**config.mk**
```make
export PLATFORM = asap7
export DESIGN_NAME = multisim_push_packer
export DESIGN_NICKNAME = d
export VERILOG_FILES = /design/src/rtl/multisim_push_packer.sv
export SDC_FILE = /design/constraint.sdc
export NUM_CORES = 1
export LEC_CHECK = 0
export BUFFER_PORTS_ARGS = -buffer_cell BUFx4_ASAP7_75t_R
export CORE_AREA = 1 1 19 19.2
export CORNER = BC
export DETAILED_ROUTE_END_ITERATION = 10
export DIE_AREA = 0 0 20 20.2
export PLACE_DENSITY = 0.53
export SLEW_MARGIN = 5
export SYNTH_ARGS = -nofsm -noshare
export SYNTH_HDL_FRONTEND = slang
export SYNTH_SLANG_ARGS = --single-unit
```
**constraint.sdc**
```tcl
# times in ps, capacitances in fF
create_clock -name clk -period 300 [get_ports clk]
set_input_delay 60 -clock clk [delete_from_list [all_inputs] [get_ports clk]]
set_output_delay 60 -clock clk [all_outputs]
set_load 0.5 [all_outputs]
```
**src/rtl/multisim_push_packer.sv**
```systemverilog
// Packs narrow input beats LSB-first into one wide word for the multisim push server.
// A word is emitted when full, on in_last, or after TIMEOUT idle cycles with a partial word pending.
module multisim_push_packer #(
  parameter int IN_WIDTH = 8,
  parameter int RATIO    = 8,
  parameter int TIMEOUT  = 0
) (
  input  logic                         clk,
  input  logic                         rst_n,
  input  logic                         in_vld,
  output logic                         in_rdy,
  input  logic [IN_WIDTH-1:0]          in_data,
  input  logic                         in_last,
  output logic                         out_vld,
  input  logic                         out_rdy,
  output logic [IN_WIDTH*RATIO-1:0]    out_data,
  output logic [$clog2(RATIO+1)-1:0]   out_count
);

  localparam int OUT_WIDTH = IN_WIDTH * RATIO;
  localparam int CNT_W     = $clog2(RATIO + 1);
  localparam int ACC_W     = $clog2(RATIO);
  localparam int IDLE_W    = (TIMEOUT > 0) ? $clog2(TIMEOUT + 1) : 1;
  localparam logic [ACC_W-1:0]  LAST_LANE = ACC_W'(RATIO - 1);
  localparam logic [IDLE_W-1:0] IDLE_MAX  = IDLE_W'(TIMEOUT);

  logic [OUT_WIDTH-1:0] acc_q, acc_d;
  logic [ACC_W-1:0]     acc_cnt_q, acc_cnt_d;
  logic [IDLE_W-1:0]    idle_q, idle_d;
  logic                 out_vld_q, out_vld_d;
  logic [OUT_WIDTH-1:0] out_data_q, out_data_d;
  logic [CNT_W-1:0]     out_count_q, out_count_d;

  logic                 slot_free;
  logic                 accept;
  logic                 complete;
  logic                 flush;
  logic [OUT_WIDTH-1:0] merged;

  // Slot counts as free when the current word drains this very cycle.
  assign slot_free = !out_vld_q || out_rdy;
  assign in_rdy    = slot_free;
  assign accept    = in_vld && slot_free;
  assign complete  = accept && ((acc_cnt_q == LAST_LANE) || in_last);
  assign flush     = (TIMEOUT > 0) && !accept && (idle_q == IDLE_MAX)
                     && (acc_cnt_q != '0) && slot_free;

  // Accumulator with the incoming beat dropped into its lane; upper lanes stay zero.
  genvar gi;
  generate
    for (gi = 0; gi < RATIO; gi++) begin : g_lane
      assign merged[gi*IN_WIDTH +: IN_WIDTH] =
        (accept && (acc_cnt_q == ACC_W'(gi))) ? in_data : acc_q[gi*IN_WIDTH +: IN_WIDTH];
    end
  endgenerate

  always_comb begin
    acc_d       = acc_q;
    acc_cnt_d   = acc_cnt_q;
    idle_d      = idle_q;
    out_vld_d   = out_vld_q;
    out_data_d  = out_data_q;
    out_count_d = out_count_q;

    if (out_vld_q && out_rdy) begin
      out_vld_d = 1'b0;
    end

    if (complete || flush) begin
      acc_d       = '0;
      acc_cnt_d   = '0;
      out_vld_d   = 1'b1;
      out_data_d  = merged;
      out_count_d = complete ? (CNT_W'(acc_cnt_q) + CNT_W'(1)) : CNT_W'(acc_cnt_q);
    end else if (accept) begin
      acc_d     = merged;
      acc_cnt_d = acc_cnt_q + ACC_W'(1);
    end

    // Idle time only accrues while a partial word is waiting for more beats.
    if (accept || flush || (acc_cnt_q == '0)) begin
      idle_d = '0;
    end else if (idle_q != IDLE_MAX) begin
      idle_d = idle_q + IDLE_W'(1);
    end
  end

  always_ff @(posedge clk or negedge rst_n) begin
    if (!rst_n) begin
      acc_q       <= '0;
      acc_cnt_q   <= '0;
      idle_q      <= '0;
      out_vld_q   <= 1'b0;
      out_data_q  <= '0;
      out_count_q <= '0;
    end else begin
      acc_q       <= acc_d;
      acc_cnt_q   <= acc_cnt_d;
      idle_q      <= idle_d;
      out_vld_q   <= out_vld_d;
      out_data_q  <= out_data_d;
      out_count_q <= out_count_d;
    end
  end

  assign out_vld   = out_vld_q;
  assign out_data  = out_data_q;
  assign out_count = out_count_q;

endmodule

```
==> metrics.yaml, run 1 <==
power:
  p_int_w: 0.00125
  p_per_area_nw_per_um2: 15700
  switching_share: 0.328
  power_frac_comb: 0.252
  seqPwrFrac: 0.377
  p_switching_w: 0.000608
  p_leak_nw: 51.3
  peakVddDrop_mv: 4.24
  pwr-share-clk: 0.371
min_path:
  hp-class: "in2async"
layout:
  fin_util: 0.365
  n_fill_cell: 1602
  regArea_um2: 51.6
  syn2layout_area_growth_pct: 19.9
  antennaDiodeCount: 0
  layout-drive-gt1-share: 0.275
  final_nets: 858
  stdcell_count: 992
  multi_input_area_um2: 36.3
global_route:
  grt_pass1_wl_um: 3760
  grt_max_degree: 70
  grt_pass1_vias: 6350
  grt.overflow.total: 0
  grt_use_total: 0.0744
timing:
  final_hold_viol_count: 0
  fmax_mhz: 3580
  final-max-slew-violation-count: 0
  fin_worst_skew_ps: 5.30
  whs_ps: 5.60
  worst_slack_ps: 20.6
  rsz0062_at_grt: "false"
  worst_slew_pin_slew_ps: 147
  fin_crit_ps: 279
  slew-limit-headroom: 0.541
  finalSetupViolCount: 0
  finalSetupTns_ps: 0
  layout_worst_path_cycle_share: 0.931
synthesis:
  yosysTopAreaCell: "DFFASRHQNx1"
  syn_area_um2: 98.7
  postSynthCellCount: 653
  synthFlopType: "DFFASRHQNx1"
  synthArstFlopShare: 1.00
  yosysMostFrequentCell: "DFFASRHQNx1"
  avgSynthCellArea_um2: 0.151
  ys_top_cells_by_count: "DFFASRHQNx1 (136), INVx1 (130), OA211x2 (59)"
  ys_types: 31
  ys_warn_count: 1
  synth_top_area_share: 0.522
  seq_area_frac_synth: 0.522
  synth_seq_cells: 136
  yosys-top-cells-area: "DFFASRHQNx1 (52%), OA211x2 (7.0%), AO32x1 (5.8%), AOI21x1 (5.8%), INVx1 (5.8%)"
floorplanning:
  die_area_um2: 404
  die_w_um: 20
  die_y_um: 20.2
  core_um2: 324
  initial_utilization: 0.304
  pin_count: 83
  num_rows: 67
clocking:
  cts_tree: "done"
  cts_htree_levels: 4
  cts_resized: 0
  path_clk_slew_ps: 12
  cts_buffers: 17
  clockRootBuffer: "BUFx4"
  clock-sinks: 136
  clock_latency_ps: 64
  clock_path_buffers: 2
setup_path:
  end_kind: "output pin"
  worst-setup-path-type: "reg2out"
  worstPathMaxFanout: 21
  startpoint_type: "flip-flop"
  worstPathRequired_ps: 240
  reg2reg_depth: 5
  cp.arrival_ps: 219
routing:
  wirelength_um: 2500
  dr.pass1.iters: 4
  drc: 0
  drtAntennaViolNets: 0
  drt_iter0_markers: 143
  wl_per_cell_um: 2.52
  vias: 7264
  vias_per_cell: 7.32
status:
  status: "complete, no violations"
placed_design:
  gp_congestion: 0.553
  hpwl_um: 1600
  dpl.cell_count: 959
  portBuffers: 82
  pre_cts_ws_ps: 54.8
flow_run:
  drv_cap: 0
-- sequential cells by signal, indices dropped and copies added, names as in the netlist --
signal	count
acc_q	64
out_count	4
out_vld	1
acc_cnt_q	3
out_data	64
-- kinds of logic (layout without fill, tap and decap cells) --
logic type / count (synthesis) / in the layout / share of synthesized area
compound gates: 205 / 205 / 0.246
xor+xnor: 1 / 1 / 0.00162
buf+inv: 191 / 261 / 0.110
flops: 136 / 136 / 0.522
other cells: 1 / 136 / 0.000443
simple gates: 119 / 119 / 0.120
-- metrics by stage --
step | total power (W) | cell area (um^2)
floorplan | 0.00100 | 105
global placement | 0.00118 | 113
detailed placement | 0.00118 | 113
CTS | 0.00186 | 118
global route | 0.00191 | 118
finish | 0.00185 | 118
-- routing by layer --
layer / vias up / global-route usage / wire (um)
M2: 4211 / 0.178 / 967
M1: 2539 / - / -
M4: 78 / 0.0249 / 236
M3: 436 / 0.146 / 1240
M7: - / 0 / 0
M5: 0 / 0.0140 / 56
M6: 0 / 0 / 0
-- cells in the final DEF, fill, tap and decap left out, types with 5 or more instances in the layout --
cell type,Yosys,final
TIEHIx1,1,136
AND4x1,5,5
OAI22x1,8,8
INVx3,1,6
BUFx3,14,11
NOR2x1,10,10
AO21x1,20,19
OA31x2,8,8
INVx5,0,5
BUFx10,0,16
NAND2x1,26,26
AOI21x1,49,49
OR4x1,18,18
OA211x2,59,59
AND2x2,22,22
BUFx4,0,83
OR5x1,25,25
DFFASRHQNx1,136,136
AO32x1,49,49
AO21x2,8,9
INVx1,130,130
-- worst max-delay path: stages (launching register included) --
cell and delay [ps]:
DFFASRHQNx1 63, NOR2x2 40, INVx3 25, BUFx4 25
-- final timing paths --
path | start | end | slack (ps)
max reg2reg | out_vld | out_data[44] | 50
max in group asynchronous | rst_n | acc_q[9] | 215
min | rst_n | out_data[62] | 6
max | out_vld | in_rdy | 21
min in group clk | in_data[3] | acc_q[51] | 26
min reg2reg | acc_q[44] | acc_q[44] | 38
-- power groups by stage --
stage               registers (W)  clock network, W  logic [W]
floorplan                0.000695                 0   0.000310
global placement         0.000711                 0   0.000466
detailed placement       0.000711                 0   0.000468
CTS                      0.000700          0.000694   0.000470
global route             0.000705          0.000716   0.000492
finish                   0.000698          0.000688   0.000466
-- area by class of cell --
class | count | share of cell area
Clock buffer | 19 | 0.0319
Clock inverter | 13 | 0.00961
Inverter | 131 | 0.0487
Multi-Input combinational cell | 325 | 0.307
Sequential cell | 136 | 0.436
Tap cell | 134 | 0.0330
Tie cell | 136 | 0.0503
Timing Repair Buffer | 98 | 0.0844
-- timing repair --
item / CTS / global route
setup buffers: 0 / 0
hold buffers: 1 / 0
endpoints found under the hold margin: 5 / 0
(Power assumes the default switching activity.)
==> run 2: changes to the inputs <==
BUFFER_PORTS_ARGS = default   (was -buffer_cell BUFx4_ASAP7_75t_R)
DONT_BUFFER_PORTS = 1   (was default)
PLACE_DENSITY = 0.51   (was 0.53)
==> run 2 against run 1 <==
Die area did not move. Critical path type unchanged. Global-route usage fell by 0.18 points. Register-to-register slack gained 6 ps. First-iteration DRC count increased by 34%. Count of clock-buffer cells in the layout up 6. Combinational power fell by 26%. Fmax grew 13%. Utilization decreased by 2.2 points.
==> metrics.yaml, run 2 (synthesized netlist as in run 1, its figures left out) <==
routing:
  drtAntennaViolNets: 0  # unchanged
  top_layer: "M5"
  drc: 0  # unchanged
  vias: 6854  # -5.6%
  m4_length_um: 195  # -17%
  wl_per_cell_um: 2.72  # +8.1%
  wirelength_um: 2510  # +0.60%
  wl_m3_um: 1270  # +3.0%
  vias_per_cell: 7.43  # +1.4%
  dr.pass1.iters: 4  # unchanged
  wl_m2_um: 985  # +1.9%
  drt_iter0_markers: 191  # +34%
power:
  p_int_w: 0.00119  # -4.6%
  finalPower_w: 0.00174  # -6.2%
  p_per_area_nw_per_um2: 15600  # -0.18%
  p_switching_w: 0.000549  # -9.7%
  pwr-share-clk: 0.400  # +0.029
  seqPwrFrac: 0.402  # +0.025
  peakVddDrop_mv: 5.21  # +23%
  power_frac_comb: 0.198  # -0.054
  p_leak_nw: 45.9  # -11%
  switching_share: 0.316  # -0.0120
setup_path:
  cp.arrival_ps: 188  # -31 ps
  rr_endpoint: "out_data[39]"
  end_kind: "output pin"
  startpoint_type: "flip-flop"
  r2r_start: "out_vld"
  worst-setup-path-type: "reg2out"
  worstPathMaxFanout: 21  # unchanged
  crit_start: "out_vld"
  rrSetupSlack_ps: 56  # +6 ps
  worstPathRequired_ps: 240  # about the same
  reg2reg_depth: 5  # unchanged
  endpoint: "in_rdy"
timing:
  final-max-slew-violation-count: 0  # unchanged
  layout_worst_path_cycle_share: 0.827  # -0.105
  fin_worst_skew_ps: 7.05  # +1.75 ps
  finalSetupTns_ps: 0  # unchanged
  fin_crit_ps: 248  # -31.4 ps
  slew-limit-headroom: 0.305  # -0.236
  worst_slew_pin_slew_ps: 222  # +75.5 ps
  rsz0062_at_grt: "false"
  finalSetupViolCount: 0  # unchanged
  final_hold_viol_count: 0  # unchanged
  fmax_mhz: 4030  # +13%
floorplanning:
  die_area_um2: 404  # unchanged
  initial_utilization: 0.304  # unchanged
  num_rows: 67  # unchanged
  die_y_um: 20.2  # unchanged
  pin_count: 83  # unchanged
  core_um2: 324  # unchanged
  die_w_um: 20  # unchanged
layout:
  n_fill_cell: 1568  # -2.1%
  regArea_um2: 51.6  # unchanged
  mostFrequentLayoutCells: "DFFASRHQNx1 (136), TIEHIx1 (136), INVx1 (130), OA211x2 (59)"
  antennaDiodeCount: 0  # unchanged
  layout-drive-gt1-share: 0.212  # -0.0634
  final_nets: 790  # -7.9%
  syn2layout_area_growth_pct: 12.6
  multi_input_area_um2: 36.3  # unchanged
placed_design:
  portBuffers: 0  # -100%
  hpwl_um: 1570  # -1.4%
  gp_congestion: 0.546  # -1.4%
global_route:
  grt_pass1_vias: 5870  # -7.6%
  grt.overflow.total: 0  # unchanged
  grt_pass1_wl_um: 3610  # -4.0%
  grt_max_degree: 93  # +33%
  grt_use_total: 0.0726  # -0.00177
status:
  status: "complete, no violations"
clocking:
  clock_path_buffers: 2  # unchanged
  cts_buffers: 17  # unchanged
  clockRootBuffer: "BUFx4"
  cts_tree: "done"
  clock-sinks: 136  # unchanged
  cts_htree_levels: 4  # unchanged
  path_clk_slew_ps: 12  # about the same
  cts_setup_buffers: 0  # unchanged
  clock_latency_ps: 65  # about the same
  cts_hold_buf: 3  # +2
flow_run:
  drv_cap: 0  # unchanged
min_path:
  worstHoldPathCells: 2
  hp-class: "in2reg"
-- run 2: cell types whose count changed in the layout (fill, tap and decap cells not counted), sizes merged --
cell	previous run	this run
INV	144	137
BUF	117	55
-- run 2: final cells by class --
type                       instances  share of cell area
tap                              134              0.0351
sequential                       136               0.464
tie                              136              0.0535
clock inverter                     6             0.00420
inverter                         131              0.0518
clock buffer                      25              0.0407
multi-input combinational        325               0.326
timing repair buffer              30              0.0245
-- run 2: worst min-delay path by stage --
| stage | from | end | slack (ps) |
|---|---|---|---|
| floorplan | acc_q[40] | acc_q[40] | 37 |
| global placement | acc_q[46] | acc_q[46] | 38 |
| detailed placement | acc_q[43] | acc_q[43] | 38 |
| CTS | in_data[0] | acc_q[48] | 0.07 |
| global route | in_data[3] | acc_q[35] | -1 |
| finish | in_data[3] | acc_q[43] | 3 |
-- run 2: metrics by stage --
step           hold WS (ps)  worst slack [ps]  area (um^2)   util  instances
4_1_cts              0.0675              54.4          110  0.340        910
2_1_floorplan          36.7              99.7          105      -        788
5_1_grt               -1.48              44.1          111  0.343        923
3_3_place_gp           37.8              69.2          105  0.324        876
3_5_place_dp           37.9              69.0          105  0.324        876
6_report               3.11              52.0          111  0.343        923
-- run 2: worst max-delay path, stage by stage, from the launching register on --
cell and delay, ps:
DFFASRHQNx1 60, NOR2x2 37, INVx3 25
-- run 2: metal layers --
metal | vias to the layer above | GRT usage
M7 | - | 0
M5 | 0 | 0.0157
M4 | 67 | 0.0219
M3 | 368 | 0.145
M6 | 0 | 0
M1 | 2402 | -
M2 | 4017 | 0.172
-- run 2: power by group through the flow --
stage / Combinational (W) / Clock, W / Sequential [W]
after floorplan: 0.000310 / 0 / 0.000695
after global placement: 0.000322 / 0 / 0.000709
after detailed placement: 0.000324 / 0 / 0.000710
after CTS: 0.000340 / 0.000704 / 0.000699
after global routing: 0.000366 / 0.000729 / 0.000704
final: 0.000344 / 0.000695 / 0.000698
==> run 3: changes to the inputs <==
ABC_AREA = 1   (was default)
CORE_AREA = 1 1 19.6 19.8   (was 1 1 19 19.2)
DIE_AREA = 0 0 20.6 20.8   (was 0 0 20 20.2)
PLACE_DENSITY = 0.53   (was 0.51)
clock period = 220 ps   (was 300 ps; I/O delays follow)
==> run 3 against run 2 <==
Worst hold slack worse by 6.3 ps. Via count down 6.7%. Wire length down 11%. Clock skew up 2.0 ps. Worst setup slack worse by 53 ps. Sequential share of layout area down 3.9 points. Largest power group is now clock. Final cell count up 5.9%. Highest routed layer unchanged. Register-to-register slack worse by 57 ps. Sequential power up 27%. Global-route usage down 0.81 points. Final area up 9.1%. The flow now finishes with violations (negative hold slack, negative setup slack). Count of clock-buffer cells in the layout down 4.
==> metrics.yaml, run 3 <==
floorplanning:
  die_y_um: 20.8  # +3.0%
  die_w_um: 20.6  # +3.0%
  initial_utilization: 0.307  # +0.00300
  num_rows: 69  # +3.0%
  pin_count: 83  # unchanged
  core_um2: 345  # +6.4%
  die_area_um2: 428  # +6.1%
layout:
  syn2layout_area_growth_pct: 14.4
  stdcell_count: 977  # +5.9%
  antennaDiodeCount: 0  # unchanged
  design_area_um2: 121  # +9.1%
  mostFrequentLayoutCells: "DFFASRHQNx1 (136), TIEHIx1 (136), NAND2x1 (114), INVx1 (81), OAI21x1 (68)"
  final_nets: 840  # +6.3%
  layout-drive-gt1-share: 0.130  # -0.0817
setup_path:
  startpoint_type: "flip-flop"
  worstPathRequired_ps: 279  # +39 ps
  rr_endpoint: "out_data[7]"
  end_kind: "flip-flop"
  crit_start: "out_vld"
  worstPathCellList: "OAI21x1 -> BUFx3 -> BUFx6f -> NOR3x1 -> OAI21x1 -> NAND2x1"
  r2r_start: "out_vld"
  crit_path_max_incr_delay_ps: 46  # -15 ps
  cpMostUsedCell: "OAI21x1"
  reg2reg_depth: 6  # +1
  worst-setup-path-type: "reg2reg"
  rrSetupSlack_ps: -1  # -57 ps
  critPathSlowestCell: "DFFASRHQNx1"
  cp.arrival_ps: 280  # +92 ps
  worstPathMaxFanout: 32  # +52%
synthesis:
  yosysTopAreaCell: "DFFASRHQNx1"
  synth_top_area_share: 0.486  # -0.0362
  ys_types: 24  # -23%
  syn_area_um2: 106  # +7.4%
  yosysMostFrequentCell: "DFFASRHQNx1"
  synthArstFlopShare: 1.00  # unchanged
  avgSynthCellArea_um2: 0.156  # +2.9%
  yosys-top-cells-area: "DFFASRHQNx1 (49%), NAND2x1 (9.4%), OAI21x1 (7.5%), AOI21x1 (7.1%), NOR3x1 (6.7%)"
  synthFlopType: "DFFASRHQNx1"
  ys_top_cells_by_count: "DFFASRHQNx1 (136), NAND2x1 (114), INVx1 (81)"
  ys_warn_count: 1  # unchanged
  seq_area_frac_synth: 0.486  # -0.0362
  postSynthCellCount: 682  # +4.4%
  synth_seq_cells: 136  # unchanged
routing:
  vias_per_cell: 6.55  # -12%
  wl_m2_um: 921  # -6.5%
  wl_m3_um: 1090  # -14%
  wirelength_um: 2230  # -11%
  drtAntennaViolNets: 0  # unchanged
  m4_length_um: 175  # -10%
  drc: 0  # unchanged
  vias: 6397  # -6.7%
  top_layer: "M5"
  wl_per_cell_um: 2.29  # -16%
  dr.pass1.iters: 3  # -1
  drt_iter0_markers: 80  # -58%
timing:
  worst_slack_ps: -1.15  # -53.1 ps
  worst_slew_pin_slew_ps: 184  # -38.3 ps
  final_hold_viol_count: 4  # +4
  final-max-slew-violation-count: 0  # unchanged
  slew-limit-headroom: 0.425  # +0.120
  fin_crit_ps: 221
  fmax_mhz: 4520
  finalSetupViolCount: 1  # +1
  layout_worst_path_cycle_share: 1.01
  fin_worst_skew_ps: 9.02  # +1.97 ps
  rsz0062_at_grt: "true"
  finalSetupTns_ps: -1.15  # -1.15 ps
  whs_ps: -3.15  # -6.26 ps
placed_design:
  gp_congestion: 0.529  # -3.2%
  portBuffers: 0  # unchanged
  dpl_cell_area_um2: 116  # +10%
  dpl.cell_count: 940  # +7.3%
  hpwl_um: 1440  # -8.8%
clocking:
  cts_buffers: 17  # unchanged
  path_clk_slew_ps: 13  # +2 ps
  cts_tree: "done"
  clock_path_buffers: 2  # unchanged
  cts_setup_buffers: 0  # unchanged
  clockRootBuffer: "BUFx4"
  clock_latency_ps: 66  # +2 ps
  cts_htree_levels: 4  # unchanged
  clock-sinks: 136  # unchanged
status:
  violations: "negative hold slack, negative setup slack"
  status: "finished, violations left"
power:
  finalPower_w: 0.00245  # +41%
  p_per_area_nw_per_um2: 20200  # +29%
  peakVddDrop_mv: 6.23  # +20%
  p_leak_nw: 52.1  # +13%
global_route:
  grt_pass1_vias: 5867  # -0.051%
  grt_max_degree: 137  # +47%
  grt_use_total: 0.0645  # -0.00809
  grt_pass1_wl_um: 3420  # -5.2%
  grt.overflow.total: 0  # unchanged
min_path:
  hp-class: "in2async"
flow_run:
  drv_cap: 0  # unchanged
[run 3: worst max path at each step]
stage / end / slack, ps / cells after the start
finish: out_data[7] / -1 / 6
global route: out_data[43] / -0.008 / 6
CTS: out_data[40] / 15 / 6
detailed placement: out_data[45] / 17 / 6
global placement: out_data[45] / 19 / 6
floorplan: acc_q[0] / 24 / 5
[run 3: layer usage]
metal / vias up / GRT usage
M1: 2338 / -
M2: 3748 / 0.150
M3: 253 / 0.126
M4: 58 / 0.0262
M5: 0 / 0.0130
M6: 0 / 0
M7: - / 0
[run 3: cell type report]
type,instances,area [um^2]
Clock buffer,21,4.08
Clock inverter,10,0.831
Fill cell,1670,224
Inverter,85,3.83
Multi-Input combinational cell,421,47.1
Sequential cell,136,51.6
Tap cell,138,4.02
Tie cell,136,5.95
Timing Repair Buffer,30,3.88
[run 3: cell families after synthesis]
| kind of cell | Yosys count | synth area share |
|---|---|---|
| AND/OR/NAND/NOR | 244 | 0.254 |
| AO/OA/AOI/OAI | 176 | 0.188 |
| flip-flops | 136 | 0.486 |
| buffers and inverters | 124 | 0.0690 |
| XOR/XNOR | 1 | 0.00151 |
| other | 1 | 0.000412 |
[run 3: repair_timing]
action / CTS / global route
setup endpoints to repair: 0 / 1
hold buffers: 3 / 2
endpoints found under the hold margin: 140 / 26
[run 3: critical path: cells and delay by family (launching register included)]
family / cells / cell delay, ps
and+or+nand+nor: 2 / 42
AOI/OAI and AO/OA: 2 / 46
DFF: 1 / 46
buffers and inverters: 2 / 43
[run 3: power by group]
part / internal, W / total, W / switching (W)
combinational: 0.000190 / 0.000608 / 0.000418
clock: 0.000544 / 0.000950 / 0.000407
sequential: 0.000834 / 0.000889 / 0.0000550
[run 3: through the flow]
| step | util | worst slack [ps] |
|---|---|---|
| final | 0.352 | -1.15 |
| after global routing | 0.352 | -0.00805 |
| after CTS | 0.350 | 14.7 |
| after detailed placement | 0.335 | 17.2 |
| after global placement | 0.335 | 19.1 |
| after floorplan | - | 23.7 |
